<file path="config.mk">
export PLATFORM = asap7
export DESIGN_NAME = tempsens_host_reader
export DESIGN_NICKNAME = d
export VERILOG_FILES = /design/src/rtl/tempsens_pkg.sv /design/src/rtl/tempsens_uart_rx.sv /design/src/rtl/tempsens_host_reader.sv
export SDC_FILE = /design/constraint.sdc
export NUM_CORES = 1
export LEC_CHECK = 0
export ABC_AREA = 1
export ABC_CLOCK_PERIOD_IN_PS = 260
export BUFFER_PORTS_ARGS = -buffer_cell BUFx2_ASAP7_75t_R
export CAP_MARGIN = 20
export CORE_ASPECT_RATIO = 1.5
export CORE_MARGIN = 1
export CORE_UTILIZATION = 40
export CORNER = TC
export DETAILED_ROUTE_END_ITERATION = 12
export SETUP_SLACK_MARGIN = 10.0
export SLEW_MARGIN = 20
export SYNTH_ARGS = -nofsm -noshare
export SYNTH_HDL_FRONTEND = slang
export SYNTH_SLANG_ARGS = --single-unit
</file>
<file path="constraint.sdc">
# times in ps, capacitances in fF
create_clock -name clk -period 260 [get_ports clk]
set_input_delay 0 -clock clk [delete_from_list [all_inputs] [get_ports clk]]
set_output_delay 0 -clock clk [all_outputs]
set_load 10 [all_outputs]
</file>
<file path="src/rtl/tempsens_pkg.sv">
// rtl/tempsens_pkg.sv - shared FSM states, command default and frame constants for the tempsens host reader
package tempsens_pkg;

    typedef enum logic [2:0] {
        IDLE     = 3'd0,
        SEND_CMD = 3'd1,
        WAIT_LSB = 3'd2,
        WAIT_MSB = 3'd3,
        DONE     = 3'd4
    } state_t;

    localparam logic [7:0] DEFAULT_CMD_BYTE = 8'h01;

    // start + 8 data + stop
    localparam int FRAME_BITS = 10;
    localparam int BIT_IDX_W  = $clog2(FRAME_BITS);

    // 8N1 frame in transmission order, bit 0 first
    function automatic logic [FRAME_BITS-1:0] build_frame(input logic [7:0] data);
        return {1'b1, data, 1'b0};
    endfunction

endpackage

</file>
<file path="src/rtl/tempsens_uart_rx.sv">
// rtl/tempsens_uart_rx.sv - 8N1 serial receiver with synchronizer, mid-bit sampling and framing check
// clk, reset    : system clock, asynchronous active-low reset
// rx            : serial input, idle high, LSB first
// data / valid  : received byte, valid pulses one cycle when the stop bit is good
// frame_err     : one-cycle pulse when the stop bit is sampled low; the byte is dropped
module tempsens_uart_rx
    import tempsens_pkg::*;
#(
    parameter int DIV = 10
) (
    input  logic       clk,
    input  logic       reset,
    input  logic       rx,
    output logic [7:0] data,
    output logic       valid,
    output logic       frame_err
);

    localparam int                   CW        = $clog2(DIV);
    localparam logic [CW-1:0]        SAMPLE_AT = CW'(DIV / 2);
    localparam logic [CW-1:0]        LAST_CYC  = CW'(DIV - 1);
    localparam logic [BIT_IDX_W-1:0] STOP_IDX  = BIT_IDX_W'(FRAME_BITS - 1);

    logic                 rx_meta;
    logic                 rx_sync;
    logic                 rx_prev;
    logic                 fall;
    logic                 active;
    logic [CW-1:0]        cnt;
    logic [BIT_IDX_W-1:0] bit_idx;
    logic [7:0]           shreg;

    assign fall = rx_prev & ~rx_sync;

    // Synchronizer resets to the idle level so reset release never looks like a start edge.
    always_ff @(posedge clk or negedge reset) begin
        if (!reset) begin
            rx_meta <= 1'b1;
            rx_sync <= 1'b1;
            rx_prev <= 1'b1;
        end else begin
            rx_meta <= rx;
            rx_sync <= rx_meta;
            rx_prev <= rx_sync;
        end
    end

    always_ff @(posedge clk or negedge reset) begin
        if (!reset) begin
            active    <= 1'b0;
            cnt       <= '0;
            bit_idx   <= '0;
            shreg     <= '0;
            data      <= '0;
            valid     <= 1'b0;
            frame_err <= 1'b0;
        end else begin
            valid     <= 1'b0;
            frame_err <= 1'b0;
            if (!active) begin
                // The edge-detect cycle is position 0 of the start bit.
                if (fall) begin
                    active  <= 1'b1;
                    cnt     <= CW'(1);
                    bit_idx <= '0;
                end
            end else begin
                if (cnt == LAST_CYC) begin
                    cnt     <= '0;
                    bit_idx <= bit_idx + 1'b1;
                end else begin
                    cnt <= cnt + 1'b1;
                end
                if (cnt == SAMPLE_AT) begin
                    if (bit_idx == '0) begin
                        // start bit gone high by mid-bit: treat as a glitch
                        if (rx_sync) begin
                            active <= 1'b0;
                        end
                    end else if (bit_idx == STOP_IDX) begin
                        // back to hunting at mid-stop so the next start edge is not missed
                        active <= 1'b0;
                        if (rx_sync) begin
                            data  <= shreg;
                            valid <= 1'b1;
                        end else begin
                            frame_err <= 1'b1;
                        end
                    end else begin
                        shreg <= {rx_sync, shreg[7:1]};
                    end
                end
            end
        end
    end

endmodule

</file>
<file path="src/rtl/tempsens_host_reader.sv">
// rtl/tempsens_host_reader.sv - sends a measurement command and assembles a 16-bit reply; TEMPSENS_HOST_TIMEOUT_EN enables the response timeout
// clk, reset     : system clock, asynchronous active-low reset
// start          : request one transaction, honoured only in IDLE
// rx / tx        : 8N1 serial link to the sensor, idle high
// busy           : high while the FSM is out of IDLE
// result         : last measurement {MSB byte, LSB byte}
// result_valid   : one-cycle pulse while the new result is first presented
// timeout_err    : one-cycle pulse when a response byte does not arrive in time
module tempsens_host_reader
    import tempsens_pkg::*;
#(
    parameter int         CLK_FREQ    = 10000,
    parameter int         BAUD        = 1000,
    parameter logic [7:0] CMD_BYTE    = DEFAULT_CMD_BYTE,
    parameter int         TIMEOUT_CYC = 65535
) (
    input  logic        clk,
    input  logic        reset,
    input  logic        start,
    input  logic        rx,
    output logic        tx,
    output logic        busy,
    output logic [15:0] result,
    output logic        result_valid,
    output logic        timeout_err
);

    localparam int                    DIV       = CLK_FREQ / BAUD;
    localparam int                    CW        = $clog2(DIV);
    localparam logic [CW-1:0]         LAST_CYC  = CW'(DIV - 1);
    localparam logic [BIT_IDX_W-1:0]  STOP_IDX  = BIT_IDX_W'(FRAME_BITS - 1);
    localparam logic [FRAME_BITS-1:0] CMD_FRAME = build_frame(CMD_BYTE);

    state_t               state;
    state_t               next_state;
    logic [CW-1:0]        tx_cnt;
    logic [BIT_IDX_W-1:0] tx_bit;
    logic                 tx_frame_end;
    logic [7:0]           shadow;
    logic [7:0]           rx_data;
    logic                 rx_valid;
    logic                 rx_frame_err;
    logic                 rx_good;
    logic                 timeout_hit;

    tempsens_uart_rx #(
        .DIV (DIV)
    ) u_rx (
        .clk       (clk),
        .reset     (reset),
        .rx        (rx),
        .data      (rx_data),
        .valid     (rx_valid),
        .frame_err (rx_frame_err)
    );

    // a framing error never qualifies a byte, whatever the receiver reports alongside it
    assign rx_good      = rx_valid & ~rx_frame_err;
    assign tx_frame_end = (state == SEND_CMD) && (tx_cnt == LAST_CYC) && (tx_bit == STOP_IDX);

    assign tx           = (state == SEND_CMD) ? CMD_FRAME[tx_bit] : 1'b1;
    assign busy         = (state != IDLE);
    assign result_valid = (state == DONE);

    always_ff @(posedge clk or negedge reset) begin
        if (!reset) begin
            state <= IDLE;
        end else begin
            state <= next_state;
        end
    end

    always_comb begin
        next_state = state;
        case (state)
            IDLE: begin
                if (start) begin
                    next_state = SEND_CMD;
                end
            end
            SEND_CMD: begin
                if (tx_frame_end) begin
                    next_state = WAIT_LSB;
                end
            end
            WAIT_LSB: begin
                if (rx_good) begin
                    next_state = WAIT_MSB;
                end else if (timeout_hit) begin
                    next_state = IDLE;
                end
            end
            WAIT_MSB: begin
                if (rx_good) begin
                    next_state = DONE;
                end else if (timeout_hit) begin
                    next_state = IDLE;
                end
            end
            DONE: begin
                next_state = IDLE;
            end
            default: begin
                next_state = IDLE;
            end
        endcase
    end

    // result is loaded on the edge into DONE, so it changes exactly when result_valid rises
    always_ff @(posedge clk or negedge reset) begin
        if (!reset) begin
            tx_cnt <= '0;
            tx_bit <= '0;
            shadow <= '0;
            result <= '0;
        end else begin
            if (state == SEND_CMD) begin
                if (tx_cnt == LAST_CYC) begin
                    tx_cnt <= '0;
                    tx_bit <= tx_bit + 1'b1;
                end else begin
                    tx_cnt <= tx_cnt + 1'b1;
                end
            end else begin
                tx_cnt <= '0;
                tx_bit <= '0;
            end
            if ((state == WAIT_LSB) && rx_good) begin
                shadow <= rx_data;
            end
            if ((state == WAIT_MSB) && rx_good) begin
                result <= {rx_data, shadow};
            end
        end
    end

`ifdef TEMPSENS_HOST_TIMEOUT_EN
    localparam int            TW      = $clog2(TIMEOUT_CYC + 1);
    localparam logic [TW-1:0] TO_LAST = TW'(TIMEOUT_CYC - 1);

    logic [TW-1:0] to_cnt;
    logic          in_wait;

    assign in_wait     = (state == WAIT_LSB) || (state == WAIT_MSB);
    // to_cnt holds the number of wait cycles already spent on the current byte
    assign timeout_hit = in_wait && !rx_good && (to_cnt == TO_LAST);

    always_ff @(posedge clk or negedge reset) begin
        if (!reset) begin
            to_cnt      <= '0;
            timeout_err <= 1'b0;
        end else begin
            timeout_err <= timeout_hit;
            if (!in_wait || rx_good) begin
                to_cnt <= '0;
            end else begin
                to_cnt <= to_cnt + 1'b1;
            end
        end
    end
`else
    assign timeout_hit = 1'b0;
    assign timeout_err = 1'b0;
`endif

endmodule

</file>
<file path="asap7_excerpts/config.mk">
# Some lines of asap7/config.mk
# The design's config.mk overrides what is set with ?=.
export DONT_USE_CELLS          = *x1p*_ASAP7* *xp*_ASAP7*
export DONT_USE_CELLS          += SDF* ICG*
export PLACE_DENSITY ?= 0.60
export MIN_ROUTING_LAYER       ?= M2
export MIN_CLK_ROUTING_LAYER   ?= M4
export MAX_ROUTING_LAYER       ?= M7
</file>
<file path="asap7_excerpts/tech.lef">
# Some lines of asap7/lef/asap7_tech_1x_201209.lef
LAYER M2
  TYPE ROUTING ;
  DIRECTION HORIZONTAL ;
  WIDTH 0.018 ;
  PITCH 0.045 0.036 ;
END M2
LAYER M3
  TYPE ROUTING ;
  DIRECTION VERTICAL ;
  PITCH 0.036 ;
  WIDTH 0.018 ;
END M3
LAYER M4
  TYPE ROUTING ;
  DIRECTION HORIZONTAL ;
  PITCH 0.048 ;
  WIDTH 0.024 ;
END M4
LAYER M5
  TYPE ROUTING ;
  DIRECTION VERTICAL ;
  PITCH 0.048 ;
  WIDTH 0.024 ;
END M5
LAYER M6
  TYPE ROUTING ;
  DIRECTION HORIZONTAL ;
  PITCH 0.064 ;
  WIDTH 0.032 ;
END M6
LAYER M7
  TYPE ROUTING ;
  DIRECTION VERTICAL ;
  PITCH 0.064 ;
  WIDTH 0.032 ;
  TYPE ROUTING ;
  DIRECTION VERTICAL ;
END M7
# Some lines of asap7/lef/asap7sc7p5t_28_R_1x_220121a.lef
SITE asap7sc7p5t
  CLASS CORE ;
  SIZE 0.054 BY 0.270 ;
END asap7sc7p5t
</file>
<file path="asap7_excerpts/setRC.tcl">
# Some lines of asap7/setRC.tcl
# kohm/um and fF/um, for estimates until the routed wires are extracted.
set_layer_rc -layer M2 -resistance 4.62311E-02 -capacitance 1.84542E-01
set_layer_rc -layer M3 -resistance 3.63251E-02 -capacitance 1.53955E-01
set_layer_rc -layer M4 -resistance 2.03083E-02 -capacitance 1.89434E-01
set_layer_rc -layer M5 -resistance 1.93005E-02 -capacitance 1.71593E-01
set_layer_rc -layer M6 -resistance 1.18619E-02 -capacitance 1.76146E-01
set_layer_rc -layer M7 -resistance 1.25311E-02 -capacitance 1.47030E-01
set_wire_rc -signal -resistance 3.23151E-02 -capacitance 1.73323E-01
set_wire_rc -clock -resistance 5.13971E-02 -capacitance 1.44549E-01
</file>
<file path="asap7_excerpts/cells.lib">
/* Excerpt of the cell library that the flow read, with its values unchanged. Cells: for some kinds
   of gate, the type with the most instances after synthesis of the first run. Some cells of the
   worst setup path after synthesis of the first run are included. Delay tables are given for some
   arcs of that path. The other tables are samples, cut to their first index points. All files have
   the units and conditions of the first. Everything else is left out. */
/* asap7/lib/NLDM/asap7sc7p5t_INVBUF_RVT_TT_nldm_220122.lib.gz */
library (asap7sc7p5t_INVBUF_RVT_TT_nldm_211120) {
  delay_model : table_lookup;
  capacitive_load_unit (1,ff);
  leakage_power_unit : "1pW";
  time_unit : "1ps";
  voltage_unit : "1V";
  nom_temperature : 25;
  nom_voltage : 0.7;
  operating_conditions (PVT_0P7V_25C) {
    process : 1;
    temperature : 25;
    voltage : 0.7;
  }
  lu_table_template (delay_template_7x7_x1) {
    variable_1 : input_net_transition;
    variable_2 : total_output_net_capacitance;
  }
  cell (BUFx12f_ASAP7_75t_R) {
    area : 0.26244;
    pin (Y) {
      direction : output;
      function : "A";
      max_capacitance : 368.64;
      timing () {
        related_pin : "A";
        timing_sense : positive_unate;
        timing_type : combinational;
        cell_fall (delay_template_7x7_x1) {
          index_1 ("5, 10, 20, 40, 80, 160, 320");
          index_2 ("5.76, 11.52, 23.04, 46.08, 92.16, 184.32, 368.64");
          values ( \
            "16.2531, 18.6136, 22.5512, 29.5339, 42.7988, 68.9533, 121.104", \
            "18.1214, 20.4883, 24.4453, 31.4325, 44.7167, 70.8636, 122.995", \
            "21.6225, 23.9807, 27.9103, 34.9016, 48.1752, 74.3416, 126.496", \
            "27.5888, 30.0249, 34.0631, 41.1239, 54.4568, 80.5981, 132.747", \
            "35.7581, 38.3931, 42.6129, 49.87, 63.2443, 89.4197, 141.538", \
            "46.9161, 49.8208, 54.4359, 61.9201, 75.4442, 101.596, 153.748", \
            "62.2664, 65.6266, 70.7808, 78.7848, 92.6449, 118.666, 170.649" \
          );
        }
      }
    }
    pin (A) {
      direction : input;
      capacitance : 2.34288;
      rise_capacitance : 2.34288;
      fall_capacitance : 2.34141;
    }
  }
  cell (INVx1_ASAP7_75t_R) {
    area : 0.04374;
    leakage_power () {
      value : 51.1588;
    }
    pin (Y) {
      direction : output;
      function : "!A";
      max_capacitance : 46.08;
    }
    pin (A) {
      direction : input;
      capacitance : 0.619928;
      rise_capacitance : 0.619928;
      fall_capacitance : 0.619647;
    }
  }
}
/* asap7/lib/NLDM/asap7sc7p5t_OA_RVT_TT_nldm_211120.lib.gz */
library (asap7sc7p5t_OA_RVT_TT_nldm_211120) {
  cell (OAI21x1_ASAP7_75t_R) {
    area : 0.11664;
    leakage_power () {
      value : 140.085;
    }
    pin (Y) {
      direction : output;
      function : "(!A1 * !A2) + (!B)";
      max_capacitance : 46.08;
    }
    pin (A1) {
      direction : input;
      capacitance : 1.1124;
      rise_capacitance : 1.1124;
      fall_capacitance : 1.09705;
    }
    pin (A2) {
      direction : input;
      capacitance : 0.952497;
      rise_capacitance : 0.952497;
      fall_capacitance : 0.952422;
    }
    pin (B) {
      direction : input;
      capacitance : 1.25069;
      rise_capacitance : 1.24855;
      fall_capacitance : 1.25069;
    }
  }
}
/* asap7/lib/NLDM/asap7sc7p5t_SEQ_RVT_TT_nldm_220123.lib */
library (asap7sc7p5t_SEQ_RVT_TT_nldm_220123) {
  lu_table_template (delay_template_7x7) {
    variable_1 : input_net_transition;
    variable_2 : total_output_net_capacitance;
  }
  power_lut_template (passive_power_template_7x1) {
    variable_1 : input_transition_time;
  }
  cell (DFFASRHQNx1_ASAP7_75t_R) {
    area : 0.37908;
    leakage_power () {
      value : 288.555;
    }
    pin (QN) {
      direction : output;
      function : "IQN";
      max_capacitance : 46.08;
      timing () {
        related_pin : "CLK";
        timing_sense : non_unate;
        timing_type : rising_edge;
        cell_fall (delay_template_7x7) {
          index_1 ("5, 10, 20, 40, 80, 160, 320");
          index_2 ("0.72, 1.44, 2.88, 5.76, 11.52, 23.04, 46.08");
          values ( \
            "52.3163, 58.133, 67.2161, 80.6453, 102.26, 141.037, 216.121", \
            "54.0278, 59.8579, 68.9454, 82.3745, 103.994, 142.767, 217.848", \
            "57.3852, 63.2169, 72.3062, 85.7377, 107.359, 146.133, 221.215", \
            "63.0432, 68.8819, 77.9739, 91.4094, 113.046, 151.79, 226.828", \
            "71.2421, 77.1001, 86.1947, 99.6339, 121.274, 160.028, 235.072", \
            "82.509, 88.3227, 97.4044, 110.844, 132.466, 171.227, 246.26", \
            "97.6352, 103.419, 112.47, 125.896, 147.549, 186.348, 261.403" \
          );
        }
      }
    }
    pin (CLK) {
      direction : input;
      capacitance : 0.462899;
      rise_capacitance : 0.462899;
      fall_capacitance : 0.461096;
      internal_power () {
        when : "(!D * !RESETN * !SETN * !QN)";
        rise_power (passive_power_template_7x1) {
          index_1 ("5, 10");
          values ( \
            "0.267014, 0.264108" \
          );
        }
      }
    }
    pin (D) {
      direction : input;
      capacitance : 0.561679;
      rise_capacitance : 0.561679;
      fall_capacitance : 0.558755;
    }
    pin (RESETN) {
      direction : input;
      capacitance : 0.73979;
      rise_capacitance : 0.73979;
      fall_capacitance : 0.737324;
    }
    pin (SETN) {
      direction : input;
      capacitance : 1.07945;
      rise_capacitance : 1.07724;
      fall_capacitance : 1.07945;
    }
    ff (IQN,IQNN) {
      clear : "!SETN";
      clocked_on : "CLK";
      next_state : "!D";
      preset : "!RESETN";
    }
  }
}
/* asap7/lib/NLDM/asap7sc7p5t_SIMPLE_RVT_TT_nldm_211120.lib.gz */
library (asap7sc7p5t_SIMPLE_RVT_TT_nldm_211120) {
  lu_table_template (delay_template_7x7_x1) {
    variable_1 : input_net_transition;
    variable_2 : total_output_net_capacitance;
  }
  cell (AND2x2_ASAP7_75t_R) {
    area : 0.08748;
    pin (Y) {
      direction : output;
      function : "(A * B)";
      max_capacitance : 92.16;
      timing () {
        related_pin : "A";
        timing_sense : positive_unate;
        timing_type : combinational;
        cell_fall (delay_template_7x7_x1) {
          index_1 ("5, 10, 20, 40, 80, 160, 320");
          index_2 ("1.44, 2.88, 5.76, 11.52, 23.04, 46.08, 92.16");
          values ( \
            "19.9919, 23.1239, 28.4419, 38.1415, 57.0317, 94.551, 169.473", \
            "21.725, 24.9537, 30.1952, 40.002, 58.8645, 96.4032, 171.287", \
            "25.4196, 28.5315, 33.8085, 43.554, 62.4467, 99.9708, 174.893", \
            "32.0602, 35.2617, 40.5906, 50.3558, 69.2527, 106.786, 181.715", \
            "42.0096, 45.4473, 51.0381, 60.9304, 79.8153, 117.313, 192.227", \
            "56.0245, 59.8294, 65.762, 75.786, 94.7709, 132.358, 207.182", \
            "75.3548, 79.7091, 86.2756, 96.7841, 115.751, 153.2, 228.1" \
          );
        }
      }
    }
    pin (A) {
      direction : input;
      capacitance : 0.483326;
      rise_capacitance : 0.483326;
      fall_capacitance : 0.470103;
    }
    pin (B) {
      direction : input;
      capacitance : 0.526322;
      rise_capacitance : 0.526025;
      fall_capacitance : 0.526322;
    }
  }
  cell (NAND2x1_ASAP7_75t_R) {
    area : 0.08748;
    leakage_power () {
      value : 91.2355;
    }
    pin (Y) {
      direction : output;
      function : "(!A) + (!B)";
      max_capacitance : 46.08;
    }
    pin (A) {
      direction : input;
      capacitance : 0.990183;
      rise_capacitance : 0.990183;
      fall_capacitance : 0.953971;
    }
    pin (B) {
      direction : input;
      capacitance : 0.990331;
      rise_capacitance : 0.988843;
      fall_capacitance : 0.990331;
    }
  }
  cell (NOR2x1_ASAP7_75t_R) {
    area : 0.08748;
    leakage_power () {
      value : 82.0628;
    }
    pin (Y) {
      direction : output;
      function : "(!A * !B)";
      max_capacitance : 46.08;
    }
    pin (A) {
      direction : input;
      capacitance : 1.00136;
      rise_capacitance : 0.963743;
      fall_capacitance : 1.00136;
    }
    pin (B) {
      direction : input;
      capacitance : 1.01718;
      rise_capacitance : 1.01718;
      fall_capacitance : 1.01471;
    }
  }
}
</file>
# ---- The excerpt's cells in the synthesized netlist of the first run
# cell count area_um2
set synth_cells_by_type {}
lappend synth_cells_by_type {DFFASRHQNx1 65 24.640}
lappend synth_cells_by_type {INVx1 63 2.756}
lappend synth_cells_by_type {OAI21x1 56 6.532}
lappend synth_cells_by_type {NAND2x1 35 3.062}
lappend synth_cells_by_type {NOR2x1 27 2.362}
lappend synth_cells_by_type {AND2x2 4 0.350}
lappend synth_cells_by_type {BUFx12f 1 0.262}
lappend synth_cells_by_type {{types not in the excerpt (23)} 77 8.179}
lappend synth_cells_by_type {{all cells} 328 48.143}

# ---- Slew, load and delay along the worst setup path after synthesis of the first run
# OpenSTA, ideal clock, no wires.
dict set report synth_path_start {
  kind {register -> register}
  launch_clk_at_ps 0.0
}
# cell pins edge_in_out in_slew_ps fanout load_cap_fF arc_delay_ps
set synth_arcs {}
lappend synth_arcs {DFFASRHQNx1 CLK->QN rise->fall 0.0 6 4.60 73.5}
lappend synth_arcs {AND2x2 A->Y fall->fall 49.1 1 0.55 32.3}
lappend synth_arcs {OA21x2 A1->Y fall->fall 8.6 1 2.34 26.9}
lappend synth_arcs {BUFx12f A->Y fall->fall 14.6 10 10.24 21.6}
lappend synth_arcs {OR2x2 A->Y fall->fall 11.5 1 1.20 24.5}
lappend synth_arcs {BUFx6f A->Y fall->fall 11.1 8 7.62 21.5}
lappend synth_arcs {OAI21x1 A2->Y fall->rise 13.3 1 0.56 11.9}
dict set report synth_path_end {
  t_arrival_ps 212.2
  required_ps 231.4
  path_slack_ps 19.2
}

==> impl_metrics.tcl, run 1 <==
set metrics [dict create \
    drtIter0Drc 45 \
    hold_start "rx" \
    yosys.cell_types.count 30 \
    r2r_cells 9 \
    arrival_ps 244 \
    start_kind "flip-flop" \
    fill_cells 648 \
    cpMaxStageDelayCell "DFFASRHQNx1" \
    intPower_mw 0.460 \
    grtUsagem3_pct 11.6 \
    cap_violations 0 \
    crit_type "flip-flop to output pin" \
    gr-usage-m2_pct 11.5 \
    startpoint "state[0]" \
    synth_area_um2 48.1 \
    wl_per_cell_um 1.31 \
    cts_buffers 9 \
    grt_pass1_wl_um 1240 \
    layout-drive-gt1-share_pct 21.2 \
    rr_startpoint "state[1]" \
    critPathBufInv 3 \
    p_comb_share_pct 36.9 \
    remaining_drc_errors 0 \
    slew_headroom_pct 74.1 \
    switching_power_mw 0.318 \
    crit_top_cell "BUFx6f" \
    busiest_layer "M3" \
    fp.coreArea_um2 118 \
    yosysTopAreaCell "DFFASRHQNx1" \
    dpl.hpwl_um 531 \
    die_area_um2 169 \
    worst_ep_required_time_ps 260 \
    period_share_pct 93.9 \
    portBuffers 22 \
    drv_slew 0 \
    max_stage_delay_ps 65 \
    vias 2870 \
    dieHeight_um 15.4 \
    setup_tns_ps 0 \
    period_minus_slack_ps 244 \
    synth_async_sr_flop_share_pct 100 \
    fmax_mhz 4100 \
    dr.pass1.iters 3 \
    cts.sinks 65 \
    ant_nets 0 \
    grt_pass1_vias 2793 \
    clock_power_share_pct 26.5 \
    vias_per_cell 5.30 \
    place.gp.congestion 0.526 \
    crit_cells 5 \
    setup_ws_ps 15.9 \
    syn_to_final_growth_pct 21.2 \
    synth_top_area_share_pct 51.2 \
    use_m4_pct 2.10 \
    pin_count 24 \
    n_antenna_cell 0 \
    finClkSkew_ps 3.75 \
    swShare_pct 40.9 \
    floorplan.initialDensity_pct 40.8 \
    synth-seq-area-share_pct 51.2 \
    finalPower_mw 0.778 \
    post-place-ws_ps 24.7 \
    final_core_util_pct 49.5 \
    crit_path_cell_trace "INVx2 -> AND3x4 -> BUFx6f -> NAND2x1 -> BUFx6f" \
    nNetsFinal 444 \
    clk_latency_ps 62 \
    cp_max_fo 8 \
    hold_depth 5 \
    synth-seq-cells 65 \
    die_x_um 11.0 \
    whs_ps 5.07 \
    crit_family "flip-flops" \
    ys_warn_count 1 \
    grt_overflow 0 \
    grt_max_degree 34 \
    p_leak_nw 42.1 \
    clockBufferDepth 2 \
    seqPwrFrac_pct 36.7 \
    grt_use_total_pct 5.60 \
    min-delay-path-class "input pin to flip-flop" \
    cts_tree "done" \
    cts_max_level 3 \
    peakVddDrop_mv 3.06 \
    synth_area_leaders "DFFASRHQNx1 (51%), OAI21x1 (14%), NAND2x1 (6.4%), INVx1 (5.7%), NOR2x1 (4.9%)" \
    synthCells 328 \
    setup_violations 0 \
    hold_viol_final 0 \
    crit_path_end_kind "output pin" \
    fp-row-count 49 \
    rsz0062_at_grt "true" \
    synthFlopType "DFFASRHQNx1" \
    path_clk_slew_ps 22 \
    wl_um 708 \
    status "finished clean" \
    root_buffer "BUFx4" \
    syn_avg_cell_area_um2 0.147 \
    p_per_area_nw_per_um2 13300 \
    worst_slew_pin_slew_ps 82.8 \
]
[final cells by class]
| cell class | count | area [um2] | area share [%] |
|---|---|---|---|
| Tap cell | 98 | 2.86 | 4.90 |
| Inverter | 69 | 3.11 | 5.32 |
| Timing Repair Buffer | 48 | 4.10 | 7.02 |
| Clock buffer | 11 | 1.30 | 2.22 |
| Clock inverter | 4 | 0.321 | 0.550 |
| Multi-Input combinational cell | 181 | 19.2 | 32.8 |
| Tie cell | 66 | 2.89 | 4.95 |
| Sequential cell | 65 | 24.6 | 42.2 |
[synth_stat cells (2+ instances only)]
cell type	count
AND2x4	3
NOR3x1	2
AND2x2	4
AOI21x1	6
AO21x1	16
INVx1	63
NOR2x1	27
OAI22x1	3
DFFASRHQNx1	65
OAI21x1	56
OR2x2	2
XNOR2x2	2
BUFx6f	2
BUFx4f	3
BUFx3	4
OA21x2	5
AND3x1	8
NAND2x1	35
OR3x1	3
INVx2	6
XOR2x2	2
NAND2x2	3
[routing by layer]
| metal | wire length (um) | up-vias | part of all wire [%] |
|---|---|---|---|
| M6 | 0 | 0 | 0 |
| M5 | 19 | 0 | 2.7 |
| M3 | 382 | 54 | 54 |
| M4 | 30 | 20 | 4.2 |
| M7 | 0 | - | 0 |
| M1 | - | 1168 | - |
| M2 | 276 | 1628 | 39 |
[path summary, 6_finish.rpt]
path	endpoint	slack [ps]
setup / recovery	tx	16
hold / removal	u_rx.rx_meta	5
setup reg to reg	state[0]	21
hold reg to reg	u_rx.rx_sync	47
max in group asynchronous	u_rx.rx_meta	195
min in group asynchronous	result[1]	7
[metrics by stage]
step / cells / instance area, um2
floorplan: 392 / 50.9
global placement: 514 / 55.4
detailed placement: 514 / 55.4
CTS: 542 / 58.2
global route: 542 / 58.4
finish: 542 / 58.4
[layout by cell type (no fill, tap or decap), types with 2 or more instances in the layout]
master,count
TIEHIx1,65
BUFx6f,6
INVx1,63
DFFASRHQNx1,65
AOI21x1,6
AND3x1,7
OAI21x1,56
AO21x1,16
NAND2x1,34
BUFx3,11
OAI22x1,3
INVx2,6
INVx3,3
XNOR2x2,2
XOR2x2,2
AND2x2,4
AND2x4,3
OR3x1,3
NOR3x1,2
NAND2x2,4
BUFx4,9
OA21x2,5
BUFx2,31
OR2x2,2
NOR2x1,27
[power groups by stage]
stage	Clock (mW)	Combinational, mW	Sequential [mW]
after global routing	0.220	0.303	0.288
final	0.206	0.287	0.285
after CTS	0.210	0.287	0.286
after floorplan	0	0.241	0.292
after detailed placement	0	0.278	0.292
after global placement	0	0.276	0.291
[kinds of logic after synthesis]
logic type	count (synthesis)	share of synthesized area, %
buffers and inverters	80	9.21
AOI/OAI and AO/OA	87	20.1
DFF	65	51.2
other	2	0.182
xor gates and xnor gates	4	1.33
and+or+nand+nor	90	18.0
[flip-flops by register name (all words and copies together), names as in the netlist]
register,count
u_rx.shreg,8
u_rx.data,8
result,16
u_rx.rx_sync,1
u_rx.frame_err,1
u_rx.active,1
shadow,8
u_rx.rx_prev,1
state,3
tx_cnt,4
u_rx.rx_meta,1
u_rx.cnt,4
tx_bit,4
u_rx.valid,1
u_rx.bit_idx,4
[repair_timing]
action,4_1_cts,5_1_grt
resized for setup,3,6
hold endpoints to repair,19,0
endpoints found under the setup margin,2,3
pin swaps,1,0
hold buffers,11,0
setup buffers,2,0
[worst reg2reg max path, stage by stage, from the launching register on]
cell and delay [ps]:
DFFASRHQNx1 74, INVx1 21, BUFx3 25, NAND2x1 11, NOR2x1 17, INVx1 18
NAND2x1 18, OAI21x1 12, NAND2x1 13, BUFx2 18
No activity file was read; power rests on OpenSTA's default activity.
==> run 2, diff against run 1 <==
--- a/config.mk
+++ b/config.mk
@@ -5,7 +5,6 @@
 export SDC_FILE = /design/constraint.sdc
 export NUM_CORES = 1
 export LEC_CHECK = 0
-export ABC_AREA = 1
 export ABC_CLOCK_PERIOD_IN_PS = 260
 export BUFFER_PORTS_ARGS = -buffer_cell BUFx2_ASAP7_75t_R
 export CAP_MARGIN = 20
==> impl_metrics.tcl, run 2 <==
set metrics [dict create \
    status "finished clean" \
    fp-row-count 47 \
    grt_use_total_pct 5.89 \
    die_x_um 10.6 \
    cts_buffers 9 \
    r2r_cells 4 \
    synth_async_sr_flop_share_pct 100 \
    finalPower_mw 0.783 \
    syn_to_final_growth_pct 22.6 \
    post-place-ws_ps 12.2 \
    setup_ws_ps 14.8 \
    largest_register_ff_count 16 \
    seqPwrFrac_pct 40.6 \
    cp_max_fo 10 \
    yosys.cell_types.count 31 \
    synth-seq-area-share_pct 55.5 \
    cts_max_level 3 \
    syn_avg_cell_area_um2 0.158 \
    nNetsFinal 398 \
    dr.pass1.iters 2 \
    start_kind "flip-flop" \
    cts_setup_buffers 0 \
    synth_most_common_cell "DFFASRHQNx1" \
    peakVddDrop_mv 3.81 \
    synth-seq-cells 65 \
    ant_nets 0 \
    dieHeight_um 14.9 \
    grt_max_degree 34 \
    min-delay-path-class "input pin to flip-flop" \
    pin_count 24 \
    grt_pass1_wl_um 1180 \
    switching_power_mw 0.293 \
    cts_tree "done" \
    clockBufferDepth 2 \
    synthCells 281 \
    max_stage_delay_ps 63 \
    dpl.cell_count 465 \
    cap_violations 0 \
    p_leak_nw 39.1 \
    clock_power_share_pct 23.6 \
    n_antenna_cell 0 \
    wl_um 711 \
    grt_pass1_vias 2675 \
    setup_tns_ps 0 \
    remaining_drc_errors 0 \
    synth_top_area_share_pct 55.5 \
    dpl.hpwl_um 522 \
    drtIter0Drc 55 \
    vias_per_cell 5.76 \
    wl_per_cell_um 1.45 \
    vias 2827 \
    setup_violations 0 \
    place.gp.congestion 0.531 \
    portBuffers 22 \
    drv_slew 0 \
    synth_area_leaders "DFFASRHQNx1 (56%), OA21x2 (6.9%), AOI21x1 (6.8%), NAND2x1 (4.9%), AND3x1 (3.9%)" \
    crit_path_cell_trace "BUFx3 -> AND3x4 -> NAND2x1 -> BUFx2" \
    final_cells 491 \
    synth_area_um2 44.4 \
    gr-usage-m2_pct 12.2 \
    hold_viol_final 0 \
    fmax_mhz 4080 \
    synthTopCellsByCount "DFFASRHQNx1 (65), INVx1 (34), OA21x2 (30), AOI21x1 (26), NAND2x1 (25)" \
    yosysTopAreaCell "DFFASRHQNx1" \
    grt_overflow 0 \
    final_cell_mix "DFFASRHQNx1 (65), TIEHIx1 (65), BUFx2 (35), INVx1 (34), OA21x2 (30)" \
    swShare_pct 37.4 \
    finClkSkew_ps 3.72 \
    worst_slew_pin_slew_ps 118 \
    die_area_um2 158 \
    synthFlopType "DFFASRHQNx1" \
    floorplan.initialDensity_pct 41.0 \
    crit_path_end_kind "output pin" \
    path_clk_slew_ps 21 \
    intPower_mw 0.491 \
    p_per_area_nw_per_um2 14400 \
    rsz0062_at_grt "true" \
    top_register "result" \
    worst_ep_required_time_ps 260 \
    place_area_um2 52.1 \
    layout-drive-gt1-share_pct 31.2 \
    crit_type "flip-flop to output pin" \
    final_area_um2 54.4 \
    cts.sinks 65 \
    hold_depth 5 \
    period_share_pct 94.3 \
    period_minus_slack_ps 245 \
    use_m4_pct 1.45 \
    cpMaxStageDelayCell "DFFASRHQNx1" \
    slew_headroom_pct 63.3 \
    ys_warn_count 1 \
    fp.coreArea_um2 108 \
    busiest_layer "M3" \
    arrival_ps 245 \
    grtUsagem3_pct 12.3 \
    clk_latency_ps 61 \
    p_comb_share_pct 35.8 \
    root_buffer "BUFx4" \
]
## run 2: what timing repair did
action                                  CTS  global route
hold buffers                             12             0
endpoints found under the setup margin    1            10
cloned                                    0             0
hold endpoints to repair                 28             0
resized for setup                         1             2
## run 2: layer usage
| metal | up-vias | wire length [um] |
|---|---|---|
| M5 | 0 | 26 |
| M7 | - | 0 |
| M2 | 1607 | 262 |
| M3 | 99 | 382 |
| M4 | 26 | 40 |
| M1 | 1095 | - |
| M6 | 0 | 0 |
## run 2: metrics by stage
stage,hold WS (ps),utilization (%)
global placement,5.68,48.1
CTS,4.79,50.2
global route,3.02,50.3
floorplan,-26.7,-
finish,6.72,50.3
detailed placement,5.82,48.1
## run 2: final cells by class
cell class                 count  area [um2]
clock buffer                  11        1.17
clock inverter                 3       0.219
fill                         576        53.8
inverter                      34        1.49
multi-input combinational    166        17.1
sequential                    65        24.6
tap                           94        2.74
tie                           66        2.89
timing repair buffer          52        4.17
## run 2: worst paths after layout
check	endpoint	slack (ps)	from
hold reg to reg	u_rx.rx_sync	47	u_rx.rx_meta
min in group asynchronous	result[4]	15	reset
max in group asynchronous	u_rx.rx_prev	156	reset
setup reg to reg	u_rx.data[5]	22	u_rx.active
hold / removal	u_rx.rx_meta	7	rx
setup / recovery	tx	15	state[1]
## run 2: critical path, delay by kind of cell, from the launching register on
family | cells | cell delay [ps]
buffers and inverters | 2 | 67
DFF | 1 | 63
and+or+nand+nor | 2 | 52
## run 2: kinds of logic after synthesis
| kind of cell | count (synthesis) | share of synthesized area (%) |
|---|---|---|
| buffers and inverters | 48 | 6.01 |
| DFF | 65 | 55.5 |
| and+or+nand+nor | 91 | 19.5 |
| other | 2 | 0.197 |
| AOI/OAI and AO/OA | 72 | 17.7 |
| xor gates and xnor gates | 3 | 1.08 |
## run 2: power groups by stage
stage | sequential, mW | clock, mW | combinational (mW)
3_3_place_gp | 0.325 | 0 | 0.273
4_1_cts | 0.319 | 0.188 | 0.279
5_1_grt | 0.322 | 0.198 | 0.295
3_5_place_dp | 0.325 | 0 | 0.275
2_1_floorplan | 0.334 | 0 | 0.208
6_report | 0.318 | 0.185 | 0.280
